--- src/rtl/aes_sbox.sv ---
// ============================================================================
// aes_sbox -- AES SubBytes / InvSubBytes byte substitution, registered.
//
// The substitution is computed arithmetically: multiplicative inverse in
// GF(2^8) (mod x^8+x^4+x^3+x+1, inv(0)=0) combined with the AES affine
// transform.  The inversion is done in the composite field GF((2^4)^2):
//   GF(2^4) = GF(2)[w]/(w^4+w+1)
//   GF(2^8) ~ GF(2^4)[Y]/(Y^2+Y+lambda)
// The change-of-basis matrices (isomorphism map and its inverse) are derived
// at elaboration time by constant functions: a root w of w^4+w+1 and a root
// Y of Y^2+Y+lambda are searched for inside the AES field, which fixes the
// basis {1,w,w^2,w^3, Y,wY,w^2Y,w^3Y}.  In hardware the maps collapse to
// fixed XOR networks; no lookup table is built.
//
// Parameters:
//   INVERSE  0 = forward S-box, 1 = inverse S-box (InvSubBytes)
//
// Compile-time option:
//   SBOX_PIPE_EN  when defined, adds a register stage at the GF(2^4)
//                 boundary (after iso map + square/scale/multiply, before
//                 the GF(2^4) inverse).  Latency becomes 2 cycles; my_x is
//                 delayed to match.  Undefined: 1-cycle latency.
//
// Ports:
//   clk   in   1  rising-edge clock
//   rst   in   1  asynchronous active-low reset, clears every register
//   x     in   8  byte to substitute, sampled every rising edge
//   y     out  8  registered S(x) (or InvS(x) when INVERSE=1)
//   my_x  out  8  registered copy of x, aligned with y
// ============================================================================
module aes_sbox #(
  parameter bit INVERSE = 1'b0
) (
  input  logic       clk,
  input  logic       rst,
  input  logic [7:0] x,
  output logic [7:0] y,
  output logic [7:0] my_x
);

  localparam logic [7:0] FWD_AFF_C = 8'h63;
  localparam logic [7:0] INV_AFF_C = 8'h05;

  // --------------------------------------------------------------------------
  // Field arithmetic helpers
  // --------------------------------------------------------------------------

  // GF(2^8) multiply, AES polynomial.  Only used at elaboration time.
  function automatic logic [7:0] gf8_mul(input logic [7:0] a, input logic [7:0] b);
    logic [7:0] acc;
    logic [7:0] sh;
    acc = 8'h00;
    sh  = a;
    for (int i = 0; i < 8; i++) begin
      if (b[i]) acc = acc ^ sh;
      sh = {sh[6:0], 1'b0} ^ (sh[7] ? 8'h1b : 8'h00);
    end
    return acc;
  endfunction

  // GF(2^4) multiply mod w^4+w+1.
  function automatic logic [3:0] gf4_mul(input logic [3:0] a, input logic [3:0] b);
    logic [3:0] acc;
    logic [3:0] sh;
    acc = 4'h0;
    sh  = a;
    for (int i = 0; i < 4; i++) begin
      if (b[i]) acc = acc ^ sh;
      sh = {sh[2:0], 1'b0} ^ (sh[3] ? 4'h3 : 4'h0);
    end
    return acc;
  endfunction

  // GF(2^4) squaring is linear: (a3 w^3 + a2 w^2 + a1 w + a0)^2 reduced
  // with w^4 = w+1, w^6 = w^3+w^2.
  function automatic logic [3:0] gf4_sq(input logic [3:0] a);
    return {a[3], a[3] ^ a[1], a[2], a[2] ^ a[0]};
  endfunction

  // a^-1 = a^14 = a^8 * a^4 * a^2; maps 0 to 0 as required.
  function automatic logic [3:0] gf4_inv(input logic [3:0] a);
    logic [3:0] a2;
    logic [3:0] a4;
    logic [3:0] a8;
    a2 = gf4_sq(a);
    a4 = gf4_sq(a2);
    a8 = gf4_sq(a4);
    return gf4_mul(gf4_mul(a8, a4), a2);
  endfunction

  // Root of w^4+w+1 inside GF(2^8) (embeds GF(2^4) as a subfield).
  function automatic logic [7:0] find_w();
    logic [7:0] r;
    logic [7:0] e8;
    logic [7:0] e2;
    r = 8'h00;
    for (int e = 2; e < 256; e++) begin
      e8 = e[7:0];
      e2 = gf8_mul(e8, e8);
      if (r == 8'h00 && (gf8_mul(e2, e2) ^ e8 ^ 8'h01) == 8'h00) r = e8;
    end
    return r;
  endfunction

  // Smallest lambda in GF(2^4) for which Y^2+Y+lambda has no root in
  // GF(2^4), i.e. the quadratic extension polynomial is irreducible.
  function automatic logic [3:0] find_lambda();
    logic [3:0] lam;
    logic [3:0] t4;
    logic       hit;
    lam = 4'h0;
    for (int l = 1; l < 16; l++) begin
      hit = 1'b0;
      for (int t = 0; t < 16; t++) begin
        t4 = t[3:0];
        if ((gf4_mul(t4, t4) ^ t4) == l[3:0]) hit = 1'b1;
      end
      if (!hit && lam == 4'h0) lam = l[3:0];
    end
    return lam;
  endfunction

  // Image of a GF(2^4) element (polynomial basis in w) inside GF(2^8).
  function automatic logic [7:0] embed(input logic [3:0] v, input logic [7:0] w);
    logic [7:0] acc;
    logic [7:0] pw;
    acc = 8'h00;
    pw  = 8'h01;
    for (int i = 0; i < 4; i++) begin
      if (v[i]) acc = acc ^ pw;
      pw = gf8_mul(pw, w);
    end
    return acc;
  endfunction

  // Root Y of Y^2+Y+lambda inside GF(2^8).
  function automatic logic [7:0] find_y(input logic [3:0] lam, input logic [7:0] w);
    logic [7:0] ll;
    logic [7:0] r;
    logic [7:0] e8;
    logic       found;
    ll    = embed(lam, w);
    r     = 8'h00;
    found = 1'b0;
    for (int e = 0; e < 256; e++) begin
      e8 = e[7:0];
      if (!found && (gf8_mul(e8, e8) ^ e8 ^ ll) == 8'h00) begin
        r     = e8;
        found = 1'b1;
      end
    end
    return r;
  endfunction

  // Composite element {h,l} = h*Y + l, expressed in the AES basis.
  function automatic logic [7:0] comp_to_std(input logic [7:0] c, input logic [7:0] w,
                                             input logic [7:0] yr);
    return gf8_mul(embed(c[7:4], w), yr) ^ embed(c[3:0], w);
  endfunction

  // Columns of the composite->AES matrix (column j = image of bit j).
  function automatic logic [63:0] build_map_cols(input logic [7:0] w, input logic [7:0] yr);
    logic [63:0] cols;
    cols = '0;
    for (int j = 0; j < 8; j++) begin
      cols[8*j +: 8] = comp_to_std(8'h01 << j, w, yr);
    end
    return cols;
  endfunction

  // Columns of the AES->composite matrix: for every unit vector e_j find the
  // composite element that maps onto it (the map is a bijection).
  function automatic logic [63:0] build_iso_cols(input logic [7:0] w, input logic [7:0] yr);
    logic [63:0] cols;
    logic [7:0]  c8;
    logic [7:0]  s;
    cols = '0;
    for (int c = 0; c < 256; c++) begin
      c8 = c[7:0];
      s  = comp_to_std(c8, w, yr);
      for (int j = 0; j < 8; j++) begin
        if (s == (8'h01 << j)) cols[8*j +: 8] = c8;
      end
    end
    return cols;
  endfunction

  // Apply a constant 8x8 GF(2) matrix given as columns: a pure XOR network.
  function automatic logic [7:0] lin_map(input logic [7:0] v, input logic [63:0] cols);
    logic [7:0] acc;
    acc = 8'h00;
    for (int j = 0; j < 8; j++) begin
      if (v[j]) acc = acc ^ cols[8*j +: 8];
    end
    return acc;
  endfunction

  localparam logic [7:0]  W_ROOT   = find_w();
  localparam logic [3:0]  LAMBDA   = find_lambda();
  localparam logic [7:0]  Y_ROOT   = find_y(LAMBDA, W_ROOT);
  localparam logic [63:0] ISO_COLS = build_iso_cols(W_ROOT, Y_ROOT);
  localparam logic [63:0] MAP_COLS = build_map_cols(W_ROOT, Y_ROOT);

  // Multiply by the constant lambda.
  function automatic logic [3:0] gf4_scale(input logic [3:0] a);
    return gf4_mul(a, LAMBDA);
  endfunction

  // --------------------------------------------------------------------------
  // Stage A: optional inverse affine, isomorphism map, then
  //   (hY + l)^-1 = (h*Y + (h+l)) * d^-1,  d = lambda*h^2 + l*(h+l)
  // --------------------------------------------------------------------------
  logic [7:0] pre_a;
  logic [7:0] q_a;
  logic [3:0] h_a;
  logic [3:0] l_a;
  logic [3:0] hl_a;
  logic [3:0] d_a;

  assign q_a  = lin_map(pre_a, ISO_COLS);
  assign h_a  = q_a[7:4];
  assign l_a  = q_a[3:0];
  assign hl_a = h_a ^ l_a;
  assign d_a  = gf4_scale(gf4_sq(h_a)) ^ gf4_mul(l_a, hl_a);

  // --------------------------------------------------------------------------
  // Optional register at the GF(2^4) boundary
  // --------------------------------------------------------------------------
  logic [3:0] h_b;
  logic [3:0] hl_b;
  logic [3:0] d_b;
  logic [7:0] x_b;

`ifdef SBOX_PIPE_EN
  logic [3:0] h_reg;
  logic [3:0] hl_reg;
  logic [3:0] d_reg;
  logic [7:0] x_reg;

  always_ff @(posedge clk or negedge rst) begin
    if (!rst) begin
      h_reg  <= 4'h0;
      hl_reg <= 4'h0;
      d_reg  <= 4'h0;
      x_reg  <= 8'h00;
    end else begin
      h_reg  <= h_a;
      hl_reg <= hl_a;
      d_reg  <= d_a;
      x_reg  <= x;
    end
  end

  assign h_b  = h_reg;
  assign hl_b = hl_reg;
  assign d_b  = d_reg;
  assign x_b  = x_reg;
`else
  assign h_b  = h_a;
  assign hl_b = hl_a;
  assign d_b  = d_a;
  assign x_b  = x;
`endif

  // --------------------------------------------------------------------------
  // Stage B: GF(2^4) inverse, the two products, inverse map
  // --------------------------------------------------------------------------
  logic [3:0] di_b;
  logic [7:0] inv_b;
  logic [7:0] y_next;

  assign di_b  = gf4_inv(d_b);
  assign inv_b = lin_map({gf4_mul(h_b, di_b), gf4_mul(hl_b, di_b)}, MAP_COLS);

  // Affine step: before the inversion for InvS, after it for S.
  genvar gi;
  generate
    if (INVERSE) begin : g_inv
      for (gi = 0; gi < 8; gi++) begin : g_aff
        assign pre_a[gi] = x[(gi + 2) % 8] ^ x[(gi + 5) % 8] ^ x[(gi + 7) % 8]
                         ^ INV_AFF_C[gi];
      end
      assign y_next = inv_b;
    end else begin : g_fwd
      assign pre_a = x;
      for (gi = 0; gi < 8; gi++) begin : g_aff
        assign y_next[gi] = inv_b[gi] ^ inv_b[(gi + 4) % 8] ^ inv_b[(gi + 5) % 8]
                          ^ inv_b[(gi + 6) % 8] ^ inv_b[(gi + 7) % 8] ^ FWD_AFF_C[gi];
      end
    end
  endgenerate

  // --------------------------------------------------------------------------
  // Output registers: y and my_x come straight from flops
  // --------------------------------------------------------------------------
  logic [7:0] y_reg;
  logic [7:0] my_x_reg;

  always_ff @(posedge clk or negedge rst) begin
    if (!rst) begin
      y_reg    <= 8'h00;
      my_x_reg <= 8'h00;
    end else begin
      y_reg    <= y_next;
      my_x_reg <= x_b;
    end
  end

  assign y    = y_reg;
  assign my_x = my_x_reg;

endmodule

--- config.mk ---
export PLATFORM = asap7
export DESIGN_NAME = aes_sbox
export DESIGN_NICKNAME = d
export VERILOG_FILES = /design/src/rtl/aes_sbox.sv
export SDC_FILE = /design/constraint.sdc
export NUM_CORES = 1
export LEC_CHECK = 0
export BUFFER_PORTS_ARGS = -buffer_cell BUFx4_ASAP7_75t_R
export CORE_UTILIZATION = 40
export CORNER = TC
export DETAILED_ROUTE_END_ITERATION = 16
export PLACE_DENSITY = 0.66
export SETUP_SLACK_MARGIN = 15.0
export SYNTH_ARGS = -nofsm -noshare
export SYNTH_HDL_FRONTEND = slang
export SYNTH_SLANG_ARGS = --single-unit
export TNS_END_PERCENT = 20
--- constraint.sdc ---
# times in ps, capacitances in fF
create_clock -name clk -period 735 [get_ports clk]
set_clock_uncertainty 5 [all_clocks]
set_input_delay 36.75 -clock clk [delete_from_list [all_inputs] [get_ports clk]]
set_output_delay 36.75 -clock clk [all_outputs]
set_load 3 [all_outputs]
Word-level counts from Yosys, hierarchy flattened --
Cells that the tools add are included. W data, S select, Z words.
Word-level totals: bits of input ports 10, register bits 16, output and inout bits 16, word-level logic and storage cells 144
Cells by class: bitwise logic cells 89, multiplexer cells 53
Operators by type and width (number):
- $mux W4 | 20
- $xor A4 B4 Y4 | 18
- $xor A4 B2 Y4 | 17
- $mux W8 | 6
- $mux W2 | 18
- $xor A1 B1 Y1 | 36
- $mux W7 | 4
- $mux W6 | 3
- $not A3 Y3 | 5
- $not A4 Y4 | 2
- $not A6 Y6 | 1
- $not A1 Y1 | 5
- $not A4 Y5 | 1
- $not A5 Y5 | 1
- $not A4 Y4 const A | 1
- $mux W1 | 2
- $not A2 Y2 | 1
- $not A1 Y1 const A | 1

Depth between registers and ports, before layout --
Gate-level depths: netlist of the first run.
depth in word-level cells 66, mapped depth 18, depth with buffers taken out 14

Worst setup path after synthesis of the first run --
No wires, ideal clock.
kind input to register, start point input x[2], end point register y_reg[1] (netlist: y[1]), data required time 703.9 ps, buffers on the path 2, slack 147.6 ps, arrival 556.3 ps, setup time 26.1 ps, stages on the path 16, cells stage by stage BUFx3 > XNOR2x2 > XNOR2x1 > OA211x2 > OR4x1 > AND3x1 > OR2x2 > BUFx6f > OA211x2 > OR4x1 > XOR2x2 > XNOR2x1 > XNOR2x1 > XNOR2x1 > XNOR2x1 > XOR2x1
On the way: cells in the longest elaborated chain, start to end 56, elaborated cells between the ends (all ways) 104, classes of those cells mux (46); bitwise (58)
RTL lines:
- start: declaration | line 36 | input logic [7:0] x,
- $mux W7 * | line 193 | if (v[j]) acc = acc ^ cols[8*j +: 8];
- $not A3 Y3 (no source line)
- $mux W7 * | line 193
- $not A4 Y4 (no source line)
- $mux W6 | line 193
- $not A4 Y5 (no source line)
- $mux W8 * | line 193
- $not A3 Y3 (no source line)
- [... 40 more ...]
- $mux W8 (2 in series) | line 193
- $not A6 Y6 (no source line)
- $mux W8 * | line 193
- $xor A1 B1 Y1 | line 287 | assign y_next[gi] = inv_b[gi] ^ inv_b[(gi + 4) % 8] ^ inv_b[(gi + 5) % 8]
- $xor A1 B1 Y1 | line 288 | ^ inv_b[(gi + 6) % 8] ^ inv_b[(gi + 7) % 8] ^ FWD_AFF_C[gi];
- $xor A1 B1 Y1 * | line 288
- $not A1 Y1 (no source line) *
- named net y_next[1] | line 270 | logic [7:0] y_next;
- end signal: assignment | line 304 | y_reg <= y_next;
- end: declaration | line 296 | logic [7:0] y_reg;
The timed path passes the listed nets; every way through them passes the cells marked *.

Worst setup path after layout of the first run --
start point input x[6], end point register y_reg[1] (netlist: y[1])
On the way: cells in the longest elaborated chain, start to end 48, elaborated cells between the ends (all ways) 96, classes of those cells mux (41); bitwise (55)
RTL lines:
- $mux W6 * | line 193
- $mux W8 * | line 193
- $xor A4 B4 Y4 or $mux W8 (tied branches) | line 223, 193
- $mux W4 or $xor A4 B2 Y4 (tied branches) | line 68, 69
- $xor A4 B4 Y4 or $mux W2 (tied branches) | line 68, 69
- $mux W4 or $xor A4 B2 Y4 (tied branches) | line 68, 69
- $xor A4 B4 Y4 | line 68 | if (b[i]) acc = acc ^ sh;
- $mux W4 | line 68
- [... 32 more ...]
- $mux W8 (2 in series) | line 193
- $not A6 Y6 (no source line)
- $mux W8 * | line 193
- $xor A1 B1 Y1 | line 287
- $xor A1 B1 Y1 | line 288
- $xor A1 B1 Y1 * | line 288
- $not A1 Y1 (no source line) *
- named net y_next[1] | line 270
Marked as above.

==> metrics.txt, run 1 <==
Max clock buf depth=2; Iter 0 DRT Violations=81; sequential share of the synthesized area=14.4%; full die area=151 um2; yosys warns=1; DR DRC count=0; number of diodes=0; Main synth FF type=DFFASRHQNx1; Compound-Gate Fraction of Synth Area=29.9%; io pins=26; outcome=finished clean; IR drop worst, VDD=8.50 mV; post-route ant nets=0; Area Overhead vs Synth=10.6%; Critical Path Source Type=primary input; unrepaired setup endpoints after global routing=no; Setup violations, final=0; commonest non-fill, non-tap cells in the layout=XNOR2x2, OA21x2, BUFx4; ratio of cells with drive above 1 in the final layout=44.5%; Core Region=102 um2; routed wl M3=474 um; largest net degree at the start of global routing=20; crit path kind=primary input to flip-flop; hold crit path type=primary input to flip-flop; crit path time final=641 ps; Cell variety after synth=45; fill count=543; via count=3188; Final Hold Fails=0; M2 wire length=308 um; most frequent CP cell=XNOR2x1; Num Clock Sinks=16; overall routed net length=885 um; Post-CTS Setup Bufs=0; CTS-repair resized insts=0; CTS tree=built; Leakage Power=0.0322 uW; Post-CTS Hold Buffers=6; TNS Setup=0 ps; clk root buf=BUFx2; maximum clock rate=1560 MHz; ys async rst share=100%; port bufs=25; mean area per synthesized cell=0.128 um2; clock slew at reported path FFs=29 ps; Placer Congestion=0.594; Max Cap Viol=0; #FFs+latches synth=16; period utilization=87.3%; M4 WL=81 um; first-pass GRT wire length=1380 um; Mapped Area=42.2 um2; # H-tree levels=1; Vias/cell=7.28; XOR/XNOR Fraction of Synth Area=26.2%; Rel. slew slack=60.8%; initial core utilization=41.4%; CP required=757 ps; Critical Path, Cell by Cell=BUFx2 -> BUFx4 -> XOR2x2 -> XNOR2x2 -> XNOR2x2 -> XNOR2x1 -> AO21x1 -> NAND2x1 -> OA211x2 -> OR4x1 -> XOR2x2 -> XNOR2x1 -> XNOR2x1 -> XNOR2x1 -> XNOR2x1 -> XOR2x1; TritonCTS Buffers=3; total track usage=7.02%; vias in the first global route=2764; commonest non-fill, non-tap cell in the layout=XNOR2x2; simple-gate share of the synthesized area=21.4%; critical path's largest stage delay=62 ps; drt pass-1 iters=4; Max Slew Vio Count=0; Critical-path top delay cell=XNOR2x2; critical path fanouts, max=14; die height=12.3 um; Pwr per Cell Area=14000 mW/mm2; largest family of logic cells by synthesized area=compound AO/OA/AOI/OAI gates; critical path arrival=664 ps; HPWL after DPL=696 um; fin cells=438; num rows=37; Syn Inst Count=329; DP Cell Count=425; CP endpoint kind=flip-flop; Slew @ Worst Pin=126 ps; top layer in use=M5; average wire per standard cell=2.02 um; adder-cell share of the synthesized area=0.933%; GRT overflow=0; Die X=12.3 um; nets@finish=375
[logic make-up (layout without fill, tap and decap cells)]
logic type,Yosys count,count (layout)
flops,16,16
simple gates,95,95
xor+xnor,67,67
other cells,1,16
fa+ha+maj,3,3
compound gates,106,106
buf+inv,41,61
[critical path: cells and delay by family]
family                    cells  cell delay, ps
xor gates and xnor gates     10             377
AOI/OAI and AO/OA             2             109
and+or+nand+nor               2              87
buffers and inverters         2              45
[layout make-up]
class	instances	area, um2	area share, %
Clock buffer	4	0.394	0.843
Inverter	22	0.962	2.06
Sequential cell	16	6.07	13.0
Multi-Input combinational cell	271	33.1	70.9
Tie cell	16	0.700	1.50
Timing Repair Buffer	35	3.30	7.06
Tap cell	74	2.16	4.62
[where the power goes]
group / internal (uW) / total (uW) / switching (uW)
clock network: 8.75 / 17.3 / 8.52
registers: 51.6 / 53.8 / 2.12
logic: 312 / 580 / 268
total: 372 / 651 / 279
[per-layer routing]
metal | up-vias | global-route usage [%]
M7 | - | 0
M6 | 0 | 0
M5 | 0 | 1.10
M4 | 21 | 1.20
M3 | 205 | 15.3
M2 | 1771 | 16.1
M1 | 1191 | -
[Yosys cell counts, drive strengths merged, types with 2 or more instances]
cell / n / area (um2)
AND3: 10 / 0.875
OA211: 14 / 1.63
AO21: 24 / 2.11
AO22: 2 / 0.262
INV: 22 / 0.962
XOR2: 13 / 2.13
AO221: 7 / 1.04
AOI221: 2 / 0.408
AO32: 6 / 0.700
XNOR2: 54 / 8.94
AOI211: 4 / 0.700
AO211: 2 / 0.467
OA21: 25 / 2.55
OR4: 6 / 0.612
AOI21: 5 / 0.583
OR3: 15 / 1.33
DFFASRHQN: 16 / 6.07
AND2: 21 / 1.90
NAND2: 18 / 1.57
OAI21: 5 / 0.583
MAJ: 3 / 0.394
NOR3: 6 / 0.962
AOI22: 2 / 0.292
NOR2: 11 / 0.962
OR2: 4 / 0.350
BUF: 19 / 2.03
OA22: 2 / 0.292
AND4: 3 / 0.321
OAI22: 3 / 0.437
[per-stage QoR]
step                      setup WS [ps]  total power (uW)  hold slack [ps]  instance area [um2]  utilization [%]
final                              93.6               651             4.11                 46.7             45.8
after global routing               80.6               676            0.876                 46.7             45.8
after CTS                          99.2               653            0.345                 46.5             45.6
after detailed placement           53.5               636             39.5                 45.6             44.7
after global placement             56.6               633             39.0                 45.6             44.7
after floorplan                     148               595             10.6                 42.9                -
[path summary, 6_finish.rpt]
check                      from  endpoint  slack (ps)  depth (start not counted)
min in group asynchronous   rst   my_x[5]          16                          3
max                        x[6]      y[1]          94                         16
max in group asynchronous   rst   my_x[7]         691                          3
min                        x[4]   my_x[4]           4                          1
No activity file was read; power rests on OpenSTA's default activity.
==> inputs of run 2 (changes only) <==
--- a/config.mk
+++ b/config.mk
@@ -10,6 +10,7 @@
 export CORNER = TC
 export DETAILED_ROUTE_END_ITERATION = 16
 export PLACE_DENSITY = 0.66
+export RECOVER_POWER = 100
 export SETUP_SLACK_MARGIN = 15.0
 export SYNTH_ARGS = -nofsm -noshare
 export SYNTH_HDL_FRONTEND = slang
==> run 2 against run 1 <==
  * Total power about the same
  * Global-route usage unchanged
  * Cell count unchanged
  * Critical path depth unchanged
  * First-iteration DRC count unchanged
  * Sequential share of layout area about the same
  * Wire length unchanged
  * Utilization down 0.14 points
  * Combinational power about the same
  * Worst setup slack about the same
  * Clock power about the same
  * Highest routed layer unchanged
==> metrics.txt, run 2 (synthesized netlist as in run 1, its figures left out) <==
outcome=finished clean (unchanged); Placer Congestion=0.594 (unchanged); clock slew at reported path FFs=29 ps (about the same); total track usage=7.02% (unchanged); Setup violations, final=0 (unchanged); Max Slew Vio Count=0 (unchanged); Hold Path End=my_x[4] (unchanged); Vias/cell=7.28 (about the same); commonest non-fill, non-tap cells in the layout=XNOR2x2, OA21x2, AO21x1 (was XNOR2x2, OA21x2, BUFx4); Pwr per Cell Area=14000 mW/mm2 (about the same); Leakage Power=0.0320 uW (was 0.0322 uW); Max clock buf depth=2 (unchanged); Net Sw Power=279 uW (about the same); IR drop worst, VDD=8.50 mV (about the same); CTS tree=built (unchanged); most frequent CP cell=XNOR2x1 (unchanged); final worst slack=93.5 ps (was 93.6 ps); Rel. slew slack=60.8% (about the same); Critical-path top delay cell=XNOR2x2 (unchanged); average wire per standard cell=2.02 um (unchanged); CTS-repair resized insts=0 (unchanged); Die X=12.3 um (unchanged); fill count=548 (was 543); total power=651 uW (about the same); period utilization=87.3% (about the same); Critical Path Source Type=primary input (unchanged); Worst path top cell family by delay=XOR/XNOR gates (unchanged); DR DRC count=0 (unchanged); Logic pwr share=89.1% (about the same); io pins=26 (unchanged); critical path fanouts, max=14 (unchanged); Core Region=102 um2 (unchanged); HPWL after DPL=696 um (unchanged); clk root buf=BUFx2 (unchanged); sw frac=42.9% (about the same); TritonCTS Buffers=3 (unchanged); full die area=151 um2 (unchanged); crit path buf inv count=2 (unchanged); via count=3189 (was 3188); largest net degree at the start of global routing=20 (unchanged); vias in the first global route=2764 (unchanged); crit path time final=641 ps (about the same); Place WS=53.5 ps (unchanged); port bufs=25 (unchanged); hold crit path type=primary input to flip-flop (unchanged); Seq pwr share=8.3% (about the same); number of diodes=0 (unchanged); TNS Setup=0 ps (unchanged); Hold Crit Start=x[4] (unchanged); Clk pwr share=2.7% (about the same); crit path kind=primary input to flip-flop (unchanged); Critical Path, Cell by Cell=BUFx2 -> BUFx4 -> XOR2x2 -> XNOR2x2 -> XNOR2x2 -> XNOR2x1 -> AO21x1 -> NAND2x1 -> OA211x2 -> OR4x1 -> XOR2x2 -> XNOR2x1 -> XNOR2x1 -> XNOR2x1 -> XNOR2x1 -> XOR2x1 (unchanged); maximum clock rate=1560 MHz (about the same); ratio of cells with drive above 1 in the final layout=44.5% (unchanged); commonest non-fill, non-tap cell in the layout=XNOR2x2 (unchanged); Num Clock Sinks=16 (unchanged); critical path's largest stage delay=62 ps (about the same); Area Overhead vs Synth=10.3% (was 10.6%); GRT overflow=0 (unchanged); drt pass-1 iters=4 (unchanged); Slew @ Worst Pin=126 ps (about the same); die height=12.3 um (unchanged); CP endpoint kind=flip-flop (unchanged); critical path arrival=664 ps (about the same); # H-tree levels=1 (unchanged); num rows=37 (unchanged); post-route ant nets=0 (unchanged); initial core utilization=41.4% (unchanged); first-pass GRT wire length=1380 um (unchanged); CP required=757 ps (about the same); unrepaired setup endpoints after global routing=no (unchanged); overall routed net length=885 um (unchanged); Final Hold Fails=0 (unchanged); Iter 0 DRT Violations=81 (unchanged); Max Cap Viol=0 (unchanged); Hold Crit Depth=1 (unchanged); total internal power=372 uW (about the same); nets@finish=375 (unchanged)
[run 2: final cells by class]
cell class / count / area [um2] / share of cell area, %
clock buffer: 4 / 0.394 / 0.846
inverter: 22 / 0.962 / 2.07
multi-input combinational: 271 / 33.1 / 71.1
sequential: 16 / 6.07 / 13.0
tap: 74 / 2.16 / 4.64
tie: 16 / 0.700 / 1.50
timing repair buffer: 35 / 3.15 / 6.77
[run 2: power by group through the flow]
stage / Combinational (uW) / Sequential [uW] / Clock, uW
final: 580 / 53.8 / 17.3
after global routing: 603 / 54.0 / 18.2
after CTS: 582 / 53.9 / 17.5
after detailed placement: 581 / 54.7 / 0
after global placement: 579 / 54.5 / 0
after floorplan: 540 / 54.3 / 0
[run 2: timing repair]
action / CTS / global route
endpoints found under the hold margin: 21 / 8
setup endpoints to repair: 0 / 0
hold buffers: 6 / 3
setup buffers: 0 / 0
[run 2: layer usage]
| layer | part of all wire [%] | wire [um] | global-route usage, % | vias up |
|---|---|---|---|---|
| M2 | 35 | 308 | 16.1 | 1772 |
| M7 | 0 | 0 | 0 | - |
| M1 | - | - | - | 1191 |
| M3 | 54 | 474 | 15.3 | 205 |
| M5 | 2.3 | 20 | 1.10 | 0 |
| M4 | 9.2 | 81 | 1.20 | 21 |
| M6 | 0 | 0 | 0 | 0 |
[run 2: stage by stage]
stage,util (%),area [um2],cells,hold slack (ps)
5_1_grt,45.6,46.5,438,1.26
2_1_floorplan,-,42.9,344,10.6
4_1_cts,45.6,46.5,435,0.345
3_3_place_gp,44.7,45.6,425,39.0
6_report,45.6,46.5,438,4.32
3_5_place_dp,44.7,45.6,425,39.5
[run 2: worst max-delay path by stage]
stage	startpoint	endpoint	slack (ps)	depth (start not counted)
after floorplan	x[2]	y[1]	148	16
after global placement	x[4]	y[1]	57	15
after detailed placement	x[4]	y[1]	54	15
after CTS	x[6]	y[1]	99	16
after global routing	x[6]	y[1]	81	16
final	x[6]	y[1]	94	16
==> inputs of run 3 (changes only) <==
--- a/config.mk
+++ b/config.mk
@@ -8,9 +8,11 @@
 export BUFFER_PORTS_ARGS = -buffer_cell BUFx4_ASAP7_75t_R
 export CORE_UTILIZATION = 40
 export CORNER = TC
+export CTS_BUF_LIST = BUFx8_ASAP7_75t_R
 export DETAILED_ROUTE_END_ITERATION = 16
 export PLACE_DENSITY = 0.66
 export RECOVER_POWER = 100
+export REMOVE_ABC_BUFFERS = 1
 export SETUP_SLACK_MARGIN = 15.0
 export SYNTH_ARGS = -nofsm -noshare
 export SYNTH_HDL_FRONTEND = slang
==> run 3 against run 2 <==
  * Critical path depth down 1
  * Non-clock buffer count decreased by 4
  * Utilization is 0.14 points lower
  * Via count shrank 1.2%
  * Sequential power hardly changed
  * Worst setup slack got worse by 14 ps
  * Global-route usage grew 0.14 points
  * Clock-buffer cell count decreased by 1
  * Maximum frequency decreased by 2.1%
  * Die area did not move
  * Total power rose by 1.3%
  * Final area fell by 0.31%
==> metrics.txt, run 3 (synthesized netlist as in run 1, its figures left out) <==
largest net degree at the start of global routing=18 (was 20); hold crit path type=primary input to flip-flop (unchanged); Final Hold Fails=0 (unchanged); Die X=12.3 um (unchanged); initial core utilization=41.4% (unchanged); crit path kind=primary input to flip-flop (unchanged); DR DRC count=0 (unchanged); HPWL after DPL=719 um (was 696 um); total power=660 uW (was 651 uW); first-pass GRT wire length=1400 um (was 1380 um); full die area=151 um2 (unchanged); Area Overhead vs Synth=9.92% (was 10.3%); clk root buf=BUFx8 (was BUFx2); average wire per standard cell=2.04 um (was 2.02 um); number of diodes=0 (unchanged); total track usage=7.16% (was 7.02%); nets@finish=371 (was 375); vias in the first global route=2824 (was 2764); Leakage Power=0.0320 uW (about the same); most frequent CP cell=XNOR2x1 (unchanged); Pwr per Cell Area=14200 mW/mm2 (was 14000 mW/mm2); drt pass-1 iters=4 (unchanged); Num Clock Sinks=16 (unchanged); die height=12.3 um (unchanged); commonest non-fill, non-tap cells in the layout=XNOR2x2, OA21x2, AO21x1 (unchanged); Setup violations, final=0 (unchanged); IR drop worst, VDD=8.91 mV (was 8.50 mV); overall routed net length=884 um (was 885 um); CP endpoint kind=flip-flop (unchanged); io pins=26 (unchanged); # H-tree levels=1 (unchanged); crit path time final=655 ps (was 641 ps); post-route ant nets=0 (unchanged); Placer Congestion=0.574 (was 0.594); critical path fanouts, max=14 (unchanged); Iter 0 DRT Violations=85 (was 81); Max Slew Vio Count=0 (unchanged); TNS Setup=0 ps (unchanged); period utilization=89.1% (was 87.3%); Critical Path, Cell by Cell=BUFx2 -> XOR2x2 -> XNOR2x2 -> OA211x2 -> OR3x1 -> AO21x1 -> AND2x2 -> OA211x2 -> OR4x1 -> XOR2x2 -> XNOR2x1 -> XNOR2x1 -> XNOR2x1 -> XNOR2x1 -> XOR2x1 (was BUFx2 -> BUFx4 -> XOR2x2 -> XNOR2x2 -> XNOR2x2 -> XNOR2x1 -> AO21x1 -> NAND2x1 -> OA211x2 -> OR4x1 -> XOR2x2 -> XNOR2x1 -> XNOR2x1 -> XNOR2x1 -> XNOR2x1 -> XOR2x1); fill count=552 (was 548); num rows=37 (unchanged); unrepaired setup endpoints after global routing=no (unchanged); CTS-repair resized insts=0 (unchanged); outcome=finished clean (unchanged); CP required=755 ps (was 757 ps); port bufs=25 (unchanged); GRT overflow=0 (unchanged); Max Cap Viol=0 (unchanged); critical path arrival=675 ps (was 664 ps); Vias/cell=7.27 (was 7.28); critical path's largest stage delay=71 ps (was 62 ps); Slew @ Worst Pin=115 ps (was 126 ps); Critical Path Source Type=primary input (unchanged); commonest non-fill, non-tap cell in the layout=XNOR2x2 (unchanged); maximum clock rate=1530 MHz (was 1560 MHz); Max clock buf depth=2 (unchanged); CTS tree=built (unchanged); ratio of cells with drive above 1 in the final layout=43.2% (was 44.5%); Critical-path top delay cell=XOR2x2 (was XNOR2x2); Post-CTS Setup Bufs=0 (unchanged); Rel. slew slack=63.9% (was 60.8%); Post-CTS Hold Buffers=2 (was 6); Core Region=102 um2 (unchanged); via count=3150 (was 3189); clock slew at reported path FFs=13 ps (was 29 ps); TritonCTS Buffers=3 (unchanged)
run 3: changes by cell type in the layout (fill, tap and decap cells not counted):
cell | previous run | this run
BUFx2 | 17 | 7
BUFx8 | 1 | 3
AO21x2 | 1 | 0
AO21x1 | 23 | 24
BUFx3 | 1 | 4
AND4x2 | 1 | 0
AND4x1 | 2 | 3
run 3: worst paths after layout:
check	cells after the start	endpoint	startpoint	slack [ps]
setup / recovery	15	y[1]	x[4]	80
hold / removal	1	my_x[6]	x[6]	3
max in group asynchronous	2	my_x[3]	rst	697
min in group asynchronous	2	y[1]	rst	10
run 3: worst max-delay path, delay by kind of cell:
family          cells  cell delay (ps)
xor+xnor            8              314
compound gates      3              150
buf+inv             1               34
simple gates        3              130
run 3: layout make-up:
| type | count | area (um2) | share of cell area, % |
|---|---|---|---|
| Tap cell | 74 | 2.16 | 4.65 |
| Multi-Input combinational cell | 271 | 33.1 | 71.3 |
| Sequential cell | 16 | 6.07 | 13.1 |
| Clock buffer | 3 | 0.525 | 1.13 |
| Tie cell | 16 | 0.700 | 1.51 |
| Timing Repair Buffer | 31 | 2.90 | 6.26 |
| Inverter | 22 | 0.962 | 2.07 |
run 3: per-layer routing:
layer  part of all wire, %  vias up  GRT usage, %  wire length [um]
M7                       0        -             0                 0
M6                       0        0             0                 0
M5                     1.5        0         0.852                13
M4                      11       18          1.65                96
M3                      54      223          15.9               478
M2                      33     1721          16.0               295
M1                       -     1188             -                 -
run 3: stage by stage:
step	instances	hold slack, ps	setup WS (ps)	cell area (um2)	util, %
after floorplan	325	10.6	131	40.8	-
after global placement	428	39.2	53.3	45.9	45.0
after detailed placement	428	39.3	48.7	45.9	45.0
after CTS	433	2.45	101	46.6	45.7
after global routing	433	2.09	69.3	46.4	45.5
final	433	2.66	79.9	46.4	45.5
run 3: report_power, final:
part	leakage (uW)	switching [uW]	internal [uW]	total (uW)
Clock	0.000716	7.83	13.9	21.7
Sequential	0.00289	2.07	52.0	54.0
Combinational	0.0284	271	313	584
